**config.mk**
```make
export PLATFORM = ihp-sg13g2
export DESIGN_NAME = seq_detect
export DESIGN_NICKNAME = d
export VERILOG_FILES = /design/src/rtl/seq_detect.sv
export SDC_FILE = /design/constraint.sdc
export NUM_CORES = 1
export LEC_CHECK = 0
export BUFFER_PORTS_ARGS = -buffer_cell sg13g2_buf_4
export CAP_MARGIN = 10
export CORE_AREA = 30 30 93 96
export CTS_CLUSTER_DIAMETER = 200
export CTS_CLUSTER_SIZE = 6
export DETAILED_ROUTE_END_ITERATION = 12
export DIE_AREA = 0 0 123 126
export HOLD_SLACK_MARGIN = 0.02
export PLACE_DENSITY = 0.3
export RECOVER_POWER = 100
export SLEW_MARGIN = 5
export SYNTH_ARGS = -nofsm -noshare
export SYNTH_HDL_FRONTEND = slang
export SYNTH_SLANG_ARGS = --single-unit
```
**constraint.sdc**
```tcl
create_clock -name clk -period 1.3 [get_ports clk]
set_input_delay 0.26 -clock clk [delete_from_list [all_inputs] [get_ports clk]]
set_output_delay 0.26 -clock clk [all_outputs]
set_load 0.1 [all_outputs]
```
**src/rtl/seq_detect.sv**
```systemverilog
// Serial pattern detector (Moore FSM). State k counts pattern bits matched so far;
// state PAT_LEN is DETECT and drives out high for one cycle per hit.
module seq_detect #(
  parameter int unsigned            PAT_LEN = 4,
  parameter logic [PAT_LEN-1:0]     PATTERN = 4'b1011,
  parameter bit                     OVERLAP = 1'b1
) (
  input  logic clk,
  input  logic rst,
  input  logic Data_in,
  output logic out
);

  localparam int unsigned SW = $clog2(PAT_LEN + 1);

  localparam logic [SW-1:0] S_MATCH0 = '0;
  localparam logic [SW-1:0] S_DETECT = SW'(PAT_LEN);

  // Longest prefix of PATTERN that is a suffix of (first k pattern bits, then b);
  // a full match of the extended string yields k+1.
  function automatic int unsigned next_fn(input int unsigned k, input logic b);
    int unsigned best;
    int unsigned idx;
    logic        ok;
    logic        sbit;
    best = 0;
    for (int unsigned len = 1; len <= PAT_LEN; len++) begin
      if (len <= k + 1) begin
        ok = 1'b1;
        for (int unsigned j = 0; j < len; j++) begin
          idx = k + 1 - len + j;
          if (idx == k) sbit = b;
          else          sbit = PATTERN[PAT_LEN-1-idx];
          if (sbit != PATTERN[PAT_LEN-1-j]) ok = 1'b0;
        end
        if (ok) best = len;
      end
    end
    return best;
  endfunction

  logic [SW-1:0] nxt0 [0:PAT_LEN];
  logic [SW-1:0] nxt1 [0:PAT_LEN];

  for (genvar k = 0; k <= PAT_LEN; k++) begin : g_tbl
    if (k == PAT_LEN && !OVERLAP) begin : g_restart
      // Non-overlapping: only a fresh pattern MSB survives a hit.
      assign nxt0[k] = (PATTERN[PAT_LEN-1] == 1'b0) ? SW'(1) : S_MATCH0;
      assign nxt1[k] = (PATTERN[PAT_LEN-1] == 1'b1) ? SW'(1) : S_MATCH0;
    end else begin : g_kmp
      assign nxt0[k] = SW'(next_fn(k, 1'b0));
      assign nxt1[k] = SW'(next_fn(k, 1'b1));
    end
  end

  logic [SW-1:0] state_q;
  logic [SW-1:0] state_d;

  always_comb begin
    state_d = S_MATCH0;
    for (int unsigned k = 0; k <= PAT_LEN; k++) begin
      if (state_q == SW'(k)) state_d = Data_in ? nxt1[k] : nxt0[k];
    end
  end

  always_ff @(posedge clk) begin
    if (!rst) state_q <= S_MATCH0;
    else      state_q <= state_d;
  end

  assign out = (state_q == S_DETECT);

endmodule

```
**ihp-sg13g2_excerpts/config.mk**
```make
# From ihp-sg13g2/config.mk (excerpt)
# The design's config.mk overrides what is set with ?=.
export DONT_USE_CELLS += \
sg13g2_lgcp_1 \
sg13g2_sighold \
sg13g2_slgcp_1 \
sg13g2_dfrbp_2
export IO_PLACER_V ?= Metal2
export IO_PLACER_H ?= Metal3
export CORE_MARGIN ?= 17.5
export PLACE_DENSITY ?= 0.65
export MIN_ROUTING_LAYER    ?= Metal2
export MAX_ROUTING_LAYER    ?= Metal5
```
**ihp-sg13g2_excerpts/tech.lef**
```lef
# From ihp-sg13g2/lef/sg13g2_tech.lef (excerpt)
LAYER Metal2
  TYPE ROUTING ;
  DIRECTION VERTICAL ;
  PITCH 0.48 ;
  WIDTH 0.20 ;
END Metal2
LAYER Metal3
  TYPE ROUTING ;
  DIRECTION HORIZONTAL ;
  PITCH 0.42 ;
  WIDTH 0.20 ;
END Metal3
LAYER Metal4
  TYPE ROUTING ;
  DIRECTION VERTICAL ;
  PITCH 0.48 ;
  WIDTH 0.20 ;
END Metal4
LAYER Metal5
  TYPE ROUTING ;
  DIRECTION HORIZONTAL ;
  PITCH 0.42 ;
  WIDTH 0.20 ;
END Metal5
# From ihp-sg13g2/lef/sg13g2_stdcell.lef (excerpt)
SITE CoreSite
  CLASS CORE ;
  SIZE 0.48 BY 3.78 ;
END CoreSite
```
**ihp-sg13g2_excerpts/setRC.tcl**
```tcl
# From ihp-sg13g2/setRC.tcl (excerpt)
# kohm/um and pF/um, for estimates until the routed wires are extracted.
set_layer_rc -layer Metal2 -resistance 2.53519E-03 -capacitance 1.69121E-04
set_layer_rc -layer Metal3 -resistance 1.54329E-03 -capacitance 1.82832E-04
set_layer_rc -layer Metal4 -resistance 6.31424E-04 -capacitance 1.66454E-04
set_layer_rc -layer Metal5 -resistance 6.84051E-04 -capacitance 8.57431E-05
set_wire_rc -signal -resistance 2.07259E-03 -capacitance 1.73072E-04
set_wire_rc -clock -resistance 2.48603E-03 -capacitance 1.44812E-04
```
**ihp-sg13g2_excerpts/cells.lib**
```liberty
/* Parts of the Liberty data used for synthesis and timing (excerpt, values as in the source).
   Cells: for some kinds of gate, the type with the most instances after synthesis of the first run.
   Some cells of the worst setup path after layout of the first run are included. Delay tables are
   given for some arcs of that path, cut to the rows and columns near its slews and loads.
   Everything else is left out. */
/* ihp-sg13g2/lib/sg13g2_stdcell_typ_1p20V_25C.lib */
library (sg13g2_stdcell_typ_1p20V_25C) {
  delay_model : table_lookup;
  capacitive_load_unit (1,pf);
  leakage_power_unit : "1pW";
  time_unit : "1ns";
  voltage_unit : "1V";
  nom_temperature : 25;
  nom_voltage : 1.2;
  operating_conditions (sg13g2_stdcell_typ_1p20V_25C) {
    process : 1;
    temperature : 25;
    voltage : 1.2;
  }
  lu_table_template (TIMING_DELAY_7x7ds1) {
    variable_1 : input_net_transition;
    variable_2 : total_output_net_capacitance;
  }
  cell (sg13g2_a21o_1) {
    area : 12.7008;
    cell_leakage_power : 158.296;
    pin (X) {
      direction : "output";
      function : "((A1*A2)+B1)";
      max_capacitance : 0.3;
    }
    pin (A1) {
      direction : "input";
      capacitance : 0.00271758;
      rise_capacitance : 0.00270998;
      fall_capacitance : 0.00272519;
    }
    pin (A2) {
      direction : "input";
      capacitance : 0.00280734;
      rise_capacitance : 0.00285139;
      fall_capacitance : 0.00276328;
    }
    pin (B1) {
      direction : "input";
      capacitance : 0.00263163;
      rise_capacitance : 0.00269596;
      fall_capacitance : 0.00256731;
    }
  }
  cell (sg13g2_and2_1) {
    area : 9.072;
    pin (X) {
      direction : "output";
      function : "(A*B)";
      max_capacitance : 0.3;
      timing () {
        related_pin : "B";
        timing_sense : positive_unate;
        timing_type : combinational;
        cell_rise (TIMING_DELAY_7x7ds1) {
          index_1 ("0.0186, 0.0966");
          index_2 ("0.001, 0.0234");
          values ( \
            "0.0708644, 0.139707", \
            "0.101782, 0.171414" \
          );
        }
      }
    }
    pin (A) {
      direction : "input";
      capacitance : 0.00254256;
      rise_capacitance : 0.00254437;
      fall_capacitance : 0.00254074;
    }
    pin (B) {
      direction : "input";
      capacitance : 0.00253612;
      rise_capacitance : 0.0025895;
      fall_capacitance : 0.00248274;
    }
  }
  cell (sg13g2_and3_1) {
    area : 12.7008;
    cell_leakage_power : 146.662;
    pin (X) {
      direction : "output";
      function : "(A*B*C)";
      max_capacitance : 0.3;
    }
    pin (A) {
      direction : "input";
      capacitance : 0.00253572;
      rise_capacitance : 0.0025286;
      fall_capacitance : 0.00254283;
    }
    pin (B) {
      direction : "input";
      capacitance : 0.00251441;
      rise_capacitance : 0.00255653;
      fall_capacitance : 0.00247229;
    }
    pin (C) {
      direction : "input";
      capacitance : 0.00252248;
      rise_capacitance : 0.00257661;
      fall_capacitance : 0.00246835;
    }
  }
  cell (sg13g2_buf_4) {
    area : 14.5152;
    pin (X) {
      direction : "output";
      function : "A";
      max_capacitance : 1.2;
      timing () {
        related_pin : "A";
        timing_sense : positive_unate;
        timing_type : combinational;
        cell_rise (TIMING_DELAY_7x7ds1) {
          index_1 ("0.0186, 0.0966");
          index_2 ("0.001, 0.0936, 0.156, 0.2592");
          values ( \
            "0.0708627, 0.146472, 0.190494, 0.262318", \
            "0.112562, 0.189354, 0.233147, 0.305124" \
          );
        }
      }
    }
    pin (A) {
      direction : "input";
      capacitance : 0.00370215;
      rise_capacitance : 0.0038592;
      fall_capacitance : 0.00354511;
    }
  }
  cell (sg13g2_dfrbpq_1) {
    area : 48.9888;
    cell_leakage_power : 510.516;
    pin (Q) {
      direction : "output";
      function : "IQ";
      max_capacitance : 0.3;
      timing () {
        related_pin : "CLK";
        timing_sense : non_unate;
        timing_type : rising_edge;
        cell_fall (TIMING_DELAY_7x7ds1) {
          index_1 ("0.0186, 0.0966");
          index_2 ("0.001, 0.0234");
          values ( \
            "0.154285, 0.209118", \
            "0.191894, 0.246853" \
          );
        }
      }
    }
    pin (CLK) {
      direction : "input";
      capacitance : 0.00276968;
      rise_capacitance : 0.00296935;
      fall_capacitance : 0.00253673;
    }
    pin (D) {
      direction : "input";
      capacitance : 0.00141962;
      rise_capacitance : 0.00140953;
      fall_capacitance : 0.00142972;
    }
    pin (RESET_B) {
      direction : "input";
      capacitance : 0.00508666;
      rise_capacitance : 0.00509659;
      fall_capacitance : 0.00507838;
    }
    ff (IQ,IQN) {
      clear : "RESET_B'";
      clocked_on : "CLK";
      next_state : "D";
    }
  }
  cell (sg13g2_nand3b_1) {
    area : 12.7008;
    cell_leakage_power : 134.524;
    pin (Y) {
      direction : "output";
      function : "!(!A_N*B*C)";
      max_capacitance : 0.3;
    }
    pin (A_N) {
      direction : "input";
      capacitance : 0.00222256;
      rise_capacitance : 0.00225252;
      fall_capacitance : 0.00219259;
    }
    pin (B) {
      direction : "input";
      capacitance : 0.00297309;
      rise_capacitance : 0.00307879;
      fall_capacitance : 0.00286738;
    }
    pin (C) {
      direction : "input";
      capacitance : 0.00298984;
      rise_capacitance : 0.00311115;
      fall_capacitance : 0.00286853;
    }
  }
  cell (sg13g2_nor2_1) {
    area : 7.2576;
    cell_leakage_power : 82.9235;
    pin (Y) {
      direction : "output";
      function : "!(A+B)";
      max_capacitance : 0.3;
      timing () {
        related_pin : "A";
        timing_sense : negative_unate;
        timing_type : combinational;
        cell_rise (TIMING_DELAY_7x7ds1) {
          index_1 ("0.0186, 0.0966");
          index_2 ("0.001, 0.0234, 0.039");
          values ( \
            "0.0419479, 0.172917, 0.262696", \
            "0.0656106, 0.20404, 0.294121" \
          );
        }
      }
    }
    pin (A) {
      direction : "input";
      capacitance : 0.00304068;
      rise_capacitance : 0.00301218;
      fall_capacitance : 0.00306918;
    }
    pin (B) {
      direction : "input";
      capacitance : 0.00291906;
      rise_capacitance : 0.00299277;
      fall_capacitance : 0.00284534;
    }
  }
}
```
Cells and area after synthesis of the first run, for the excerpt's cell types
{ "synth_cells_by_type": {"columns": ["cell", "count", "area_um2"], "rows": [
  ["dfrbpq_1", 3, 147.0],
  ["nor2_1", 3, 21.8],
  ["a21o_1", 1, 12.7],
  ["and3_1", 1, 12.7],
  ["nand3b_1", 1, 12.7],
  ["and2_1", 1, 9.1],
  ["other types (7)", 8, 70.7],
  ["all cells", 18, 286.6]
]} }

Slew, load and delay along the final worst setup path of the first run
With extracted wires. A load is pins plus wire; the timer also models wire resistance, so a delay can differ from the table's value at that load.
{ "layout_path_start": {"path_type": "flip-flop to output port", "launch_clk_at_ns": 0.1322} }
{ "layout_path_arcs": {"columns": ["cell", "arc", "edge_in_out", "input_wire_delay_ns", "input_slew_ns", "load_cap_pF", "arc_delay_ns"], "rows": [
  ["dfrbpq_1", "CLK->Q", "rise->fall", 0.0000, 0.0280, 0.0188, 0.2023],
  ["nor2_1", "A->Y", "fall->rise", 0.0001, 0.0655, 0.0068, 0.0912],
  ["and2_1", "B->X", "rise->rise", 0.0000, 0.0814, 0.0049, 0.1078],
  ["buf_4", "A->X", "rise->rise", 0.0000, 0.0356, 0.1041, 0.1618]
]} }
{ "layout_capture": {"arrival_ns": 0.6977, "t_required_ns": 1.0400, "setup_slack_ns": 0.3423} }

==> results.sh, run 1 <==
export IMPL_final_cell_count_no_fill=27
export IMPL_finalClockSkew_ns=0.00158
export IMPL_top_cell_type_by_total_area_after_synthesis="sg13g2_dfrbpq_1"
export IMPL_synthFlopType="sg13g2_dfrbpq_1"
export IMPL_peakVddDrop_mv=1.07
export IMPL_slew_violations=0
export IMPL_max_cap_violations=0
export IMPL_antenna_diode_count=0
export IMPL_final_period_utilization=0.737
export IMPL_power_clock_fraction=0.343
export IMPL_power_share_sequential=0.601
export IMPL_synth_cell_area_um2=287
export IMPL_synth_seq_cells=3
export IMPL_status="finished clean"
export IMPL_internal_power_of_the_cells_mw=0.182
export IMPL_core_area_um2=4010
export IMPL_drtIter0Drc=0
export IMPL_max_flop_register="state_q"
export IMPL_tritoncts="built"
export IMPL_io_buffer_count=3
export IMPL_route_vias_total=130
export IMPL_synth_seq_area_share=0.513
export IMPL_vias_in_the_first_global_route=139
export IMPL_largest_register_ff_count=3
export IMPL_stdcell_area_um2=377
export IMPL_yosysTopAreaCellShare=0.513
export IMPL_end_kind="primary output"
export IMPL_dpl_instance_area_um2=345
export IMPL_numPlacedInstances=23
export IMPL_routed_wire_length_per_instance_um=18.8
export IMPL_overall_track_demand_over_capacity_in_global_routing=0.00606
export IMPL_power_share_combinational=0.056
export IMPL_synth_lib_cells_used_distinct=13
export IMPL_clkLatencyLatePin_ns=0.13
export IMPL_number_of_instances_resized_during_post_cts_repair=0
export IMPL_fanout_violations=0
export IMPL_floorplan_die_area_um2=15500
export IMPL_power_per_unit_of_standard_cell_area_nw_per_um2=574
export IMPL_cts_path_max_buffers=2
export IMPL_sum_of_buffers_and_inverters_on_the_critical_path=1
export IMPL_worst_setup_path_type="reg2out"
export IMPL_fin_crit_ns=0.958
export IMPL_globalRoute_totalOverflow=0
export IMPL_gp_congestion=0.475
export IMPL_setup_repair_after_global_routing_missed_its_margin="false"
export IMPL_power_static_leakage_nw=225
export IMPL_cts_buffers=3
export IMPL_largest_registers="state_q x3"
export IMPL_yosys_area_share_xor_xnor=0
export IMPL_crit_path_start_kind="flop"
export IMPL_timing_slew_headroom=0.954
export IMPL_maximum_net_fanout_on_the_critical_path=5
export IMPL_post_synth_mux_area_share=0
export IMPL_place_detailed_hpwl_um=425
export IMPL_netSwitchingFraction=0.158
export IMPL_number_of_hold_violations_in_the_final_report=0
export IMPL_synth_simple_gate_area_share=0.298
export IMPL_drc_markers=0
export IMPL_grt_pass1_wl_um=864
export IMPL_totalPowerFinal_mw=0.216
export IMPL_grt_start_max_net_pins=8
export IMPL_well_tap_count=0
export IMPL_hp_class="in2reg"
export IMPL_grt_antenna_before_repair=0
export IMPL_synth_area_leaders="sg13g2_dfrbpq_1 51%, sg13g2_nor2_1 7.6%, sg13g2_nor2b_1 6.3%"
export IMPL_max_slew_worst_pin_slew_ns=0.115
export IMPL_whs_ns=0.282
export IMPL_start_util=0.0715
export IMPL_slowest_cell_delay_on_critical_path_ns=0.20
export IMPL_die_height_um=126
export IMPL_syn_area_per_cell_um2=15.9
export IMPL_maxClockFrequency_mhz=1040
export IMPL_power_switching_mw=0.0342
export IMPL_ant_nets=0
export IMPL_setup_viol_count_final=0
export IMPL_synthesized_area_fraction_occupied_by_ao_oa_aoi_and_oai_cells=0.145
export IMPL_synth_comb_area_leader="simple AND/OR/NAND/NOR gates"
export IMPL_die_x_um=123
export IMPL_cts_clk_pin_slew_worst_paths_ns=0.03
export IMPL_cts_hold_fix_buffers=0
export IMPL_final_layout_size_suffix_gt1_frac=0.222
export IMPL_tns_ns=0
export IMPL_family_with_the_most_delay_on_the_worst_path="flip-flops"
export IMPL_nets=31
export IMPL_cts_root_buf="sg13g2_buf_2"
export IMPL_htree_num_levels=1
export IMPL_netlist_instances=18
export IMPL_wl_um=508
export IMPL_cell_with_the_largest_stage_delay_on_the_worst_path="sg13g2_dfrbpq_1"
export IMPL_synthToLayoutAreaGrowth_pct=31.6
export IMPL_drt_pre_antenna_iters=1
export IMPL_clock_sink_count=3
export IMPL_via_density=4.81
export IMPL_cts_setup_buffers=0
export IMPL_ioPinCount=4
export IMPL_ys_warn_count=1
export IMPL_sequence_of_cells_on_the_critical_path="nor2_1 > and2_1 > buf_4"
export IMPL_worstPathArrival_ns=0.70
export IMPL_placement_rows=17
export IMPL_post_synth_top_cells="3 x sg13g2_dfrbpq_1, 3 x sg13g2_nor2_1, 2 x sg13g2_nor2b_1"
export IMPL_worstPathRequired_ns=1.04
[cell type report]
class | count | area [um2]
Fill cell | 319 | 3630
Clock buffer | 3 | 27.2
Multi-Input combinational cell | 13 | 127
Inverter | 1 | 5.44
Tie cell | 3 | 21.8
Clock inverter | 1 | 5.44
Timing Repair Buffer | 3 | 43.5
Sequential cell | 3 | 147
[worst paths after layout]
check,slack (ns),endpoint,cells after the start,from
worst max-delay path,0.34,out,3,state_q[0]
worst min-delay path,0.28,state_q[1],3,rst
worst min register to register,0.32,state_q[2],2,state_q[0]
worst max register to register,0.66,state_q[0],3,state_q[2]
[cell usage in the layout, fill, tap and decap left out, drive strengths merged]
cell and instances:
tiehi 3, nand3b 1, dfrbpq 3, buf 6
and2 1, o21ai 1, and3 1, nand4 1
a21o 1, a22oi 1, nor2b 2, nor2 3
inv 2, a21oi 1
[routing by layer]
layer	routed length, um	track usage	share of wire	vias up
Metal2	270	0.0158	0.53	52
Metal1	-	-	-	78
Metal3	237	0.00923	0.47	0
Metal5	0	0	0	-
Metal4	0	0	0	0
[through the flow]
step                      worst slack (ns)  utilization
after CTS                            0.331       0.0941
final                                0.342       0.0941
after global placement               0.477       0.0860
after detailed placement             0.481       0.0860
after floorplan                      0.407            -
after global routing                 0.293       0.0941
[kinds of logic after synthesis]
logic type             count (synthesis)
AO/OA/AOI/OAI                          4
buffers and inverters                  1
flip-flops                             3
other                                  1
AND/OR/NAND/NOR                        9
[power groups by stage]
stage               Clock (mW)  Combinational (mW)  Sequential, mW
floorplan                    0             0.00675           0.131
global placement             0              0.0124           0.131
detailed placement           0              0.0121           0.131
CTS                     0.0769              0.0122           0.130
global route            0.0862              0.0136           0.130
finish                  0.0743              0.0121           0.130
[worst reg2reg max path: stages (launching register included)]
cell and delay, ns:
sg13g2_dfrbpq_1 0.22, sg13g2_a21o_1 0.13, sg13g2_o21ai_1 0.04, sg13g2_and3_1 0.13
Note: power is estimated with default switching activity, not from simulation.
==> inputs of run 2 (changes only) <==
ABC_AREA = 1   (was unset)
clock period = 0.91 ns   (was 1.3 ns; I/O delays follow)
==> run 2 against run 1 <==
  * Sequential share of layout area down 0.80 points
  * Worst setup slack worse by 0.28 ns
  * Synthesized cell count up 17%
  * Critical path depth unchanged
  * Non-clock buffer count unchanged
  * Sequential power up 45%
==> results.sh, run 2 <==
export IMPL_clkLatencyLatePin_ns=0.13
export IMPL_finalClockSkew_ns=0.00180
export IMPL_peakVddDrop_mv=4.05
export IMPL_tns_ns=0
export IMPL_synth_area_leaders="sg13g2_dfrbpq_1 49%, sg13g2_nand2_1 12%, sg13g2_a21oi_1 6.0%"
export IMPL_floorplan_die_area_um2=15500
export IMPL_grt_metal3_usage=0.0108
export IMPL_syn_area_per_cell_um2=14.3
export IMPL_status="finished clean"
export IMPL_worst_r2r_startpoint="state_q[0]"
export IMPL_max_slew_worst_pin_slew_ns=0.114
export IMPL_synth_seq_area_share=0.488
export IMPL_post_synth_top_count_cell="sg13g2_nand2_1"
export IMPL_setup_viol_count_final=0
export IMPL_netlist_instances=21
export IMPL_cts_clk_pin_slew_worst_paths_ns=0.03
export IMPL_layout_common_cells="5 x sg13g2_nand2_1, 4 x sg13g2_inv_1, 3 x sg13g2_buf_2, 3 x sg13g2_buf_4, 3 x sg13g2_tiehi"
export IMPL_vias_in_the_first_global_route=149
export IMPL_largest_register_ff_count=3
export IMPL_num_fill_cells=317
export IMPL_wl_metal4_um=0
export IMPL_setup_repair_after_global_routing_missed_its_margin="false"
export IMPL_worstPathRequired_ns=0.73
export IMPL_tritoncts="built"
export IMPL_core_area_um2=4010
export IMPL_cts_setup_buffers=0
export IMPL_grt_antenna_before_repair=0
export IMPL_antenna_diode_count=0
export IMPL_largest_registers="state_q x3"
export IMPL_cts_hold_fix_buffers=0
export IMPL_timing_hold_worst_start="rst"
export IMPL_htree_num_levels=1
export IMPL_crit_path_start_kind="flop"
export IMPL_family_with_the_most_delay_on_the_worst_path="buffers and inverters"
export IMPL_fin_crit_ns=0.849
export IMPL_wl_um=566
export IMPL_synth_cell_area_um2=301
export IMPL_ys_warn_count=1
export IMPL_synthToLayoutAreaGrowth_pct=29.5
export IMPL_grtUsagemetal4=0
export IMPL_top_cell_type_by_total_area_after_synthesis="sg13g2_dfrbpq_1"
export IMPL_power_clock_fraction=0.343
export IMPL_number_of_cells_on_the_critical_path=3
export IMPL_final_period_utilization=0.934
export IMPL_hp_class="in2reg"
export IMPL_commonest_non_fill_non_tap_cell_in_the_layout="sg13g2_nand2_1"
export IMPL_slew_violations=0
export IMPL_routed_wire_length_per_instance_um=18.9
export IMPL_timing_slew_headroom=0.955
export IMPL_multiInputGateArea_um2=116
export IMPL_power_switching_mw=0.0545
export IMPL_worstRegToRegCells=3
export IMPL_whs_ns=0.197
export IMPL_well_tap_count=0
export IMPL_place_detailed_hpwl_um=496
export IMPL_overall_track_demand_over_capacity_in_global_routing=0.00696
export IMPL_grt_pass1_wl_um=943
export IMPL_fanout_violations=0
export IMPL_internal_power_of_the_cells_mw=0.261
export IMPL_rrSetupSlack_ns=0.29
export IMPL_power_static_leakage_nw=224
export IMPL_grt_start_max_net_pins=5
export IMPL_min_delay_path_depth=3
export IMPL_sequence_of_cells_on_the_critical_path="inv_4 > nor3_2 > buf_4"
export IMPL_ant_nets=0
export IMPL_slowest_cell_delay_on_critical_path_ns=0.20
export IMPL_end_kind="primary output"
export IMPL_timing_rr_end="state_q[1]"
export IMPL_drtIter0Drc=2
export IMPL_power_per_unit_of_standard_cell_area_nw_per_um2=810
export IMPL_cts_root_buf="sg13g2_buf_2"
export IMPL_cell_with_the_largest_stage_delay_on_the_worst_path="sg13g2_dfrbpq_2"
export IMPL_worst_setup_path_type="reg2out"
export IMPL_ioPinCount=4
export IMPL_yosysTopAreaCellShare=0.488
export IMPL_max_flop_register="state_q"
export IMPL_route_vias_total=126
export IMPL_globalRoute_totalOverflow=0
export IMPL_io_buffer_count=3
export IMPL_maximum_net_fanout_on_the_critical_path=3
export IMPL_synth_lib_cells_used_distinct=12
export IMPL_maxClockFrequency_mhz=1180
export IMPL_netSwitchingFraction=0.173
export IMPL_max_cap_violations=0
export IMPL_drc_markers=0
export IMPL_post_synth_top_cells="5 x sg13g2_nand2_1, 3 x sg13g2_dfrbpq_1, 3 x sg13g2_inv_1, 2 x sg13g2_a21oi_1"
export IMPL_nets=34
export IMPL_drt_pre_antenna_iters=4
export IMPL_final_standard_cell_utilization_of_the_core=0.0973
export IMPL_routedLengthmetal2_um=349
export IMPL_metal2_resource_use_gr=0.0179
export IMPL_cts_path_max_buffers=2
export IMPL_synthFlopType="sg13g2_dfrbpq_1"
export IMPL_synth_seq_cells=3
export IMPL_die_height_um=126
export IMPL_gp_congestion=0.467
export IMPL_start_util=0.0751
export IMPL_metal3RoutedLength_um=216
export IMPL_final_layout_size_suffix_gt1_frac=0.333
export IMPL_hold_path_endpoint="state_q[1]"
export IMPL_power_share_combinational=0.059
export IMPL_cts_buffers=3
export IMPL_grt_most_used_layer="Metal2"
export IMPL_power_share_sequential=0.598
export IMPL_number_of_instances_resized_during_post_cts_repair=0
export IMPL_via_density=4.20
export IMPL_clock_sink_count=3
export IMPL_placement_rows=17
export IMPL_die_x_um=123
export IMPL_sum_of_buffers_and_inverters_on_the_critical_path=2
export IMPL_seqCellArea_um2=149
export IMPL_number_of_hold_violations_in_the_final_report=0
export IMPL_worstPathArrival_ns=0.67
[run 2: changes by cell type after synthesis, moves of 2 or more]
cell | previous run | this run
sg13g2_inv_1 | 1 | 3
sg13g2_nor2b_1 | 2 | 0
sg13g2_nor2_1 | 3 | 1
sg13g2_nand2_1 | 0 | 5
[run 2: how the worst max path moves through the flow]
stage,from,to
finish,state_q[2],out
global placement,state_q[2],out
detailed placement,state_q[2],out
CTS,state_q[2],out
floorplan,state_q[2],state_q[0]
global route,state_q[2],out
[run 2: power groups by stage]
stage	registers (mW)	logic [mW]	clock network, mW
floorplan	0.190	0.0114	0
detailed placement	0.191	0.0194	0
CTS	0.189	0.0194	0.110
global route	0.189	0.0220	0.126
global placement	0.191	0.0193	0
finish	0.189	0.0188	0.108
[run 2: final cells by class]
| class | instances | area share |
|---|---|---|
| clock buffers | 3 | 0.0698 |
| multi-input cells | 13 | 0.298 |
| tie cells | 3 | 0.0558 |
| flip-flops and latches | 3 | 0.381 |
| clock inverters | 1 | 0.0140 |
| repair buffers | 3 | 0.112 |
| inverters | 4 | 0.0698 |
[run 2: stage by stage]
stage               area, um2  instances  power, mW  worst slack, ns
floorplan                 318         23      0.201           -0.120
global placement          361         26      0.210            0.209
detailed placement        361         26      0.210            0.200
CTS                       394         30      0.318           0.0459
global route              390         30      0.337          0.00322
finish                    390         30      0.316           0.0605
[run 2: worst register-to-register path, stage delays in order (launching register included)]
cell and delay [ns]:
sg13g2_dfrbpq_1 0.20, sg13g2_nor2_1 0.11, sg13g2_nand3_1 0.09, sg13g2_a21oi_1 0.09
[run 2: cells by family (layout without fill, tap and decap cells)]
kind of cell	count (synthesis)	after routing	share of synthesized area
buf+inv	4	11	0.0904
flops	3	3	0.488
other cells	1	3	0.0241
compound gates	2	2	0.0602
simple gates	11	11	0.337
[run 2: metal layers]
layer,vias up,share of wire
Metal1,81,-
Metal5,-,0
Metal2,45,0.62
Metal4,0,0
Metal3,0,0.38
==> inputs of run 3 (changes only) <==
--- a/config.mk
+++ b/config.mk
@@ -9,9 +9,9 @@
 export BUFFER_PORTS_ARGS = -buffer_cell sg13g2_buf_4
 export CAP_MARGIN = 10
-export CORE_AREA = 30 30 93 96
+export CORE_AREA = 25 25 88 91
 export CTS_CLUSTER_DIAMETER = 200
-export CTS_CLUSTER_SIZE = 6
+export CTS_CLUSTER_SIZE = 4
 export DETAILED_ROUTE_END_ITERATION = 12
-export DIE_AREA = 0 0 123 126
+export DIE_AREA = 0 0 113 116
 export HOLD_SLACK_MARGIN = 0.02
 export PLACE_DENSITY = 0.3
==> constraint.sdc (replaced) <==
create_clock -name clk -period 0.91 [get_ports clk]
set_input_delay 0.182 -clock clk [delete_from_list [all_inputs] [get_ports clk]]
set_output_delay 0.182 -clock clk [all_outputs]
set_load 0.02 [all_outputs]
==> run 3 against run 2 <==
  * Non-clock buffer count unchanged
  * Routed wire length decreased by 3.7%
  * Count of clock-buffer cells in the layout unchanged
  * Global-route usage increased by 0.079 points
  * Worst setup slack improved by 0.046 ns
  * Register-to-register slack improved by 0.03 ns
  * Critical path type unchanged
  * Largest cell class unchanged
==> results.sh, run 3 (synthesized netlist as in run 2, its figures left out) <==
export IMPL_status="finished clean"
export IMPL_final_period_utilization=0.883
export IMPL_finalClockSkew_ns=0.00159
export IMPL_clock_sink_count=3
export IMPL_power_per_unit_of_standard_cell_area_nw_per_um2=825
export IMPL_tns_ns=0
export IMPL_sequence_of_cells_on_the_critical_path="inv_4 > nor3_2 > buf_1"
export IMPL_htree_num_levels=1
export IMPL_layout_common_cells="5 x sg13g2_nand2_1, 4 x sg13g2_inv_1, 3 x sg13g2_buf_2, 3 x sg13g2_dfrbpq_1, 3 x sg13g2_tiehi"
export IMPL_timing_slew_headroom=0.960
export IMPL_worstPathArrival_ns=0.62
export IMPL_maximum_net_fanout_on_the_critical_path=3
export IMPL_cell_with_the_largest_stage_delay_on_the_worst_path="sg13g2_dfrbpq_1"
export IMPL_totalPowerFinal_mw=0.317
export IMPL_num_fill_cells=320
export IMPL_start_util=0.0751
export IMPL_final_cell_count_no_fill=30
export IMPL_floorplan_die_area_um2=13100
export IMPL_drc_markers=0
export IMPL_largest_registers="state_q x3"
export IMPL_nets=34
export IMPL_cts_hold_fix_buffers=0
export IMPL_globalRoute_totalOverflow=0
export IMPL_max_cap_violations=0
export IMPL_setup_repair_after_global_routing_missed_its_margin="false"
export IMPL_route_vias_total=136
export IMPL_cts_root_buf="sg13g2_buf_2"
export IMPL_cts_setup_buffers=0
export IMPL_fin_crit_ns=0.803
export IMPL_worst_setup_path_type="reg2out"
export IMPL_number_of_instances_resized_during_post_cts_repair=0
export IMPL_core_area_um2=4010
export IMPL_largest_register_ff_count=3
export IMPL_maxClockFrequency_mhz=1240
export IMPL_numPlacedInstances=26
export IMPL_cts_path_max_buffers=2
export IMPL_peakVddDrop_mv=2.41
export IMPL_place_detailed_hpwl_um=444
export IMPL_die_x_um=113
export IMPL_slew_violations=0
export IMPL_max_slew_worst_pin_slew_ns=0.0993
export IMPL_family_with_the_most_delay_on_the_worst_path="flip-flops"
export IMPL_via_density=4.53
export IMPL_final_standard_cell_utilization_of_the_core=0.0959
export IMPL_drt_pre_antenna_iters=1
export IMPL_drtIter0Drc=0
export IMPL_hp_class="in2reg"
export IMPL_placement_rows=17
export IMPL_crit_path_start_kind="flop"
export IMPL_grt_start_max_net_pins=5
export IMPL_die_height_um=116
export IMPL_cts_clk_pin_slew_worst_paths_ns=0.03
export IMPL_grt_antenna_before_repair=0
export IMPL_clkLatencyLatePin_ns=0.14
export IMPL_io_buffer_count=3
export IMPL_gp_congestion=0.472
export IMPL_dpl_instance_area_um2=359
export IMPL_sum_of_buffers_and_inverters_on_the_critical_path=2
export IMPL_end_kind="primary output"
export IMPL_setup_viol_count_final=0
export IMPL_ioPinCount=4
export IMPL_power_static_leakage_nw=224
export IMPL_well_tap_count=0
export IMPL_vias_in_the_first_global_route=157
export IMPL_stdcell_area_um2=385
export IMPL_antenna_diode_count=0
export IMPL_cts_buffers=3
export IMPL_slowest_cell_delay_on_critical_path_ns=0.22
export IMPL_commonest_non_fill_non_tap_cell_in_the_layout="sg13g2_nand2_1"
export IMPL_fanout_violations=0
export IMPL_ant_nets=0
export IMPL_tritoncts="built"
export IMPL_max_flop_register="state_q"
export IMPL_worstPathRequired_ns=0.73
export IMPL_routed_wire_length_per_instance_um=18.2
export IMPL_number_of_hold_violations_in_the_final_report=0
export IMPL_overall_track_demand_over_capacity_in_global_routing=0.00775
export IMPL_synthToLayoutAreaGrowth_pct=27.7
export IMPL_final_layout_size_suffix_gt1_frac=0.300
export IMPL_wl_um=545
export IMPL_grt_pass1_wl_um=828
-- run 3: worst paths after layout --
path | startpoint | endpoint | slack (ns) | depth (start not counted)
max | state_q[2] | out | 0.11 | 3
min reg2reg | state_q[2] | state_q[2] | 0.32 | 1
min | rst | state_q[1] | 0.19 | 3
max reg2reg | state_q[2] | state_q[1] | 0.32 | 4
-- run 3: report_power, final --
part / internal [mW] / switching, mW
Clock: 0.0675 / 0.0428
Sequential: 0.185 / 0.00406
Combinational: 0.00896 / 0.00921
Total: 0.261 / 0.0561
-- run 3: through the flow --
stage,hold WS (ns),worst slack (ns)
2_1_floorplan,0.261,0.294
3_3_place_gp,0.318,0.266
3_5_place_dp,0.315,0.263
4_1_cts,0.193,0.102
5_1_grt,0.198,0.0624
6_report,0.193,0.107
-- run 3: layout make-up --
type / count / area [um2] / area share
clock buffers: 3 / 27.2 / 0.0708
clock inverters: 1 / 5.44 / 0.0142
inverters: 4 / 27.2 / 0.0708
multi-input cells: 13 / 120 / 0.311
flip-flops and latches: 3 / 147 / 0.382
tie cells: 3 / 21.8 / 0.0566
repair buffers: 3 / 36.3 / 0.0943
-- run 3: routing by layer --
| layer | vias to the layer above | GRT usage | wire length (um) |
|---|---|---|---|
| Metal4 | 0 | 0 | 0 |
| Metal3 | 0 | 0.0157 | 278 |
| Metal2 | 56 | 0.0151 | 266 |
| Metal1 | 80 | - | - |
| Metal5 | - | 0 | 0 |
-- run 3: worst register-to-register path, delay by kind of cell (launching register included) --
family	cells	stage delay, ns
AO/OA/AOI/OAI	1	0.07
buffers and inverters	1	0.04
flip-flops	1	0.21
AND/OR/NAND/NOR	2	0.15
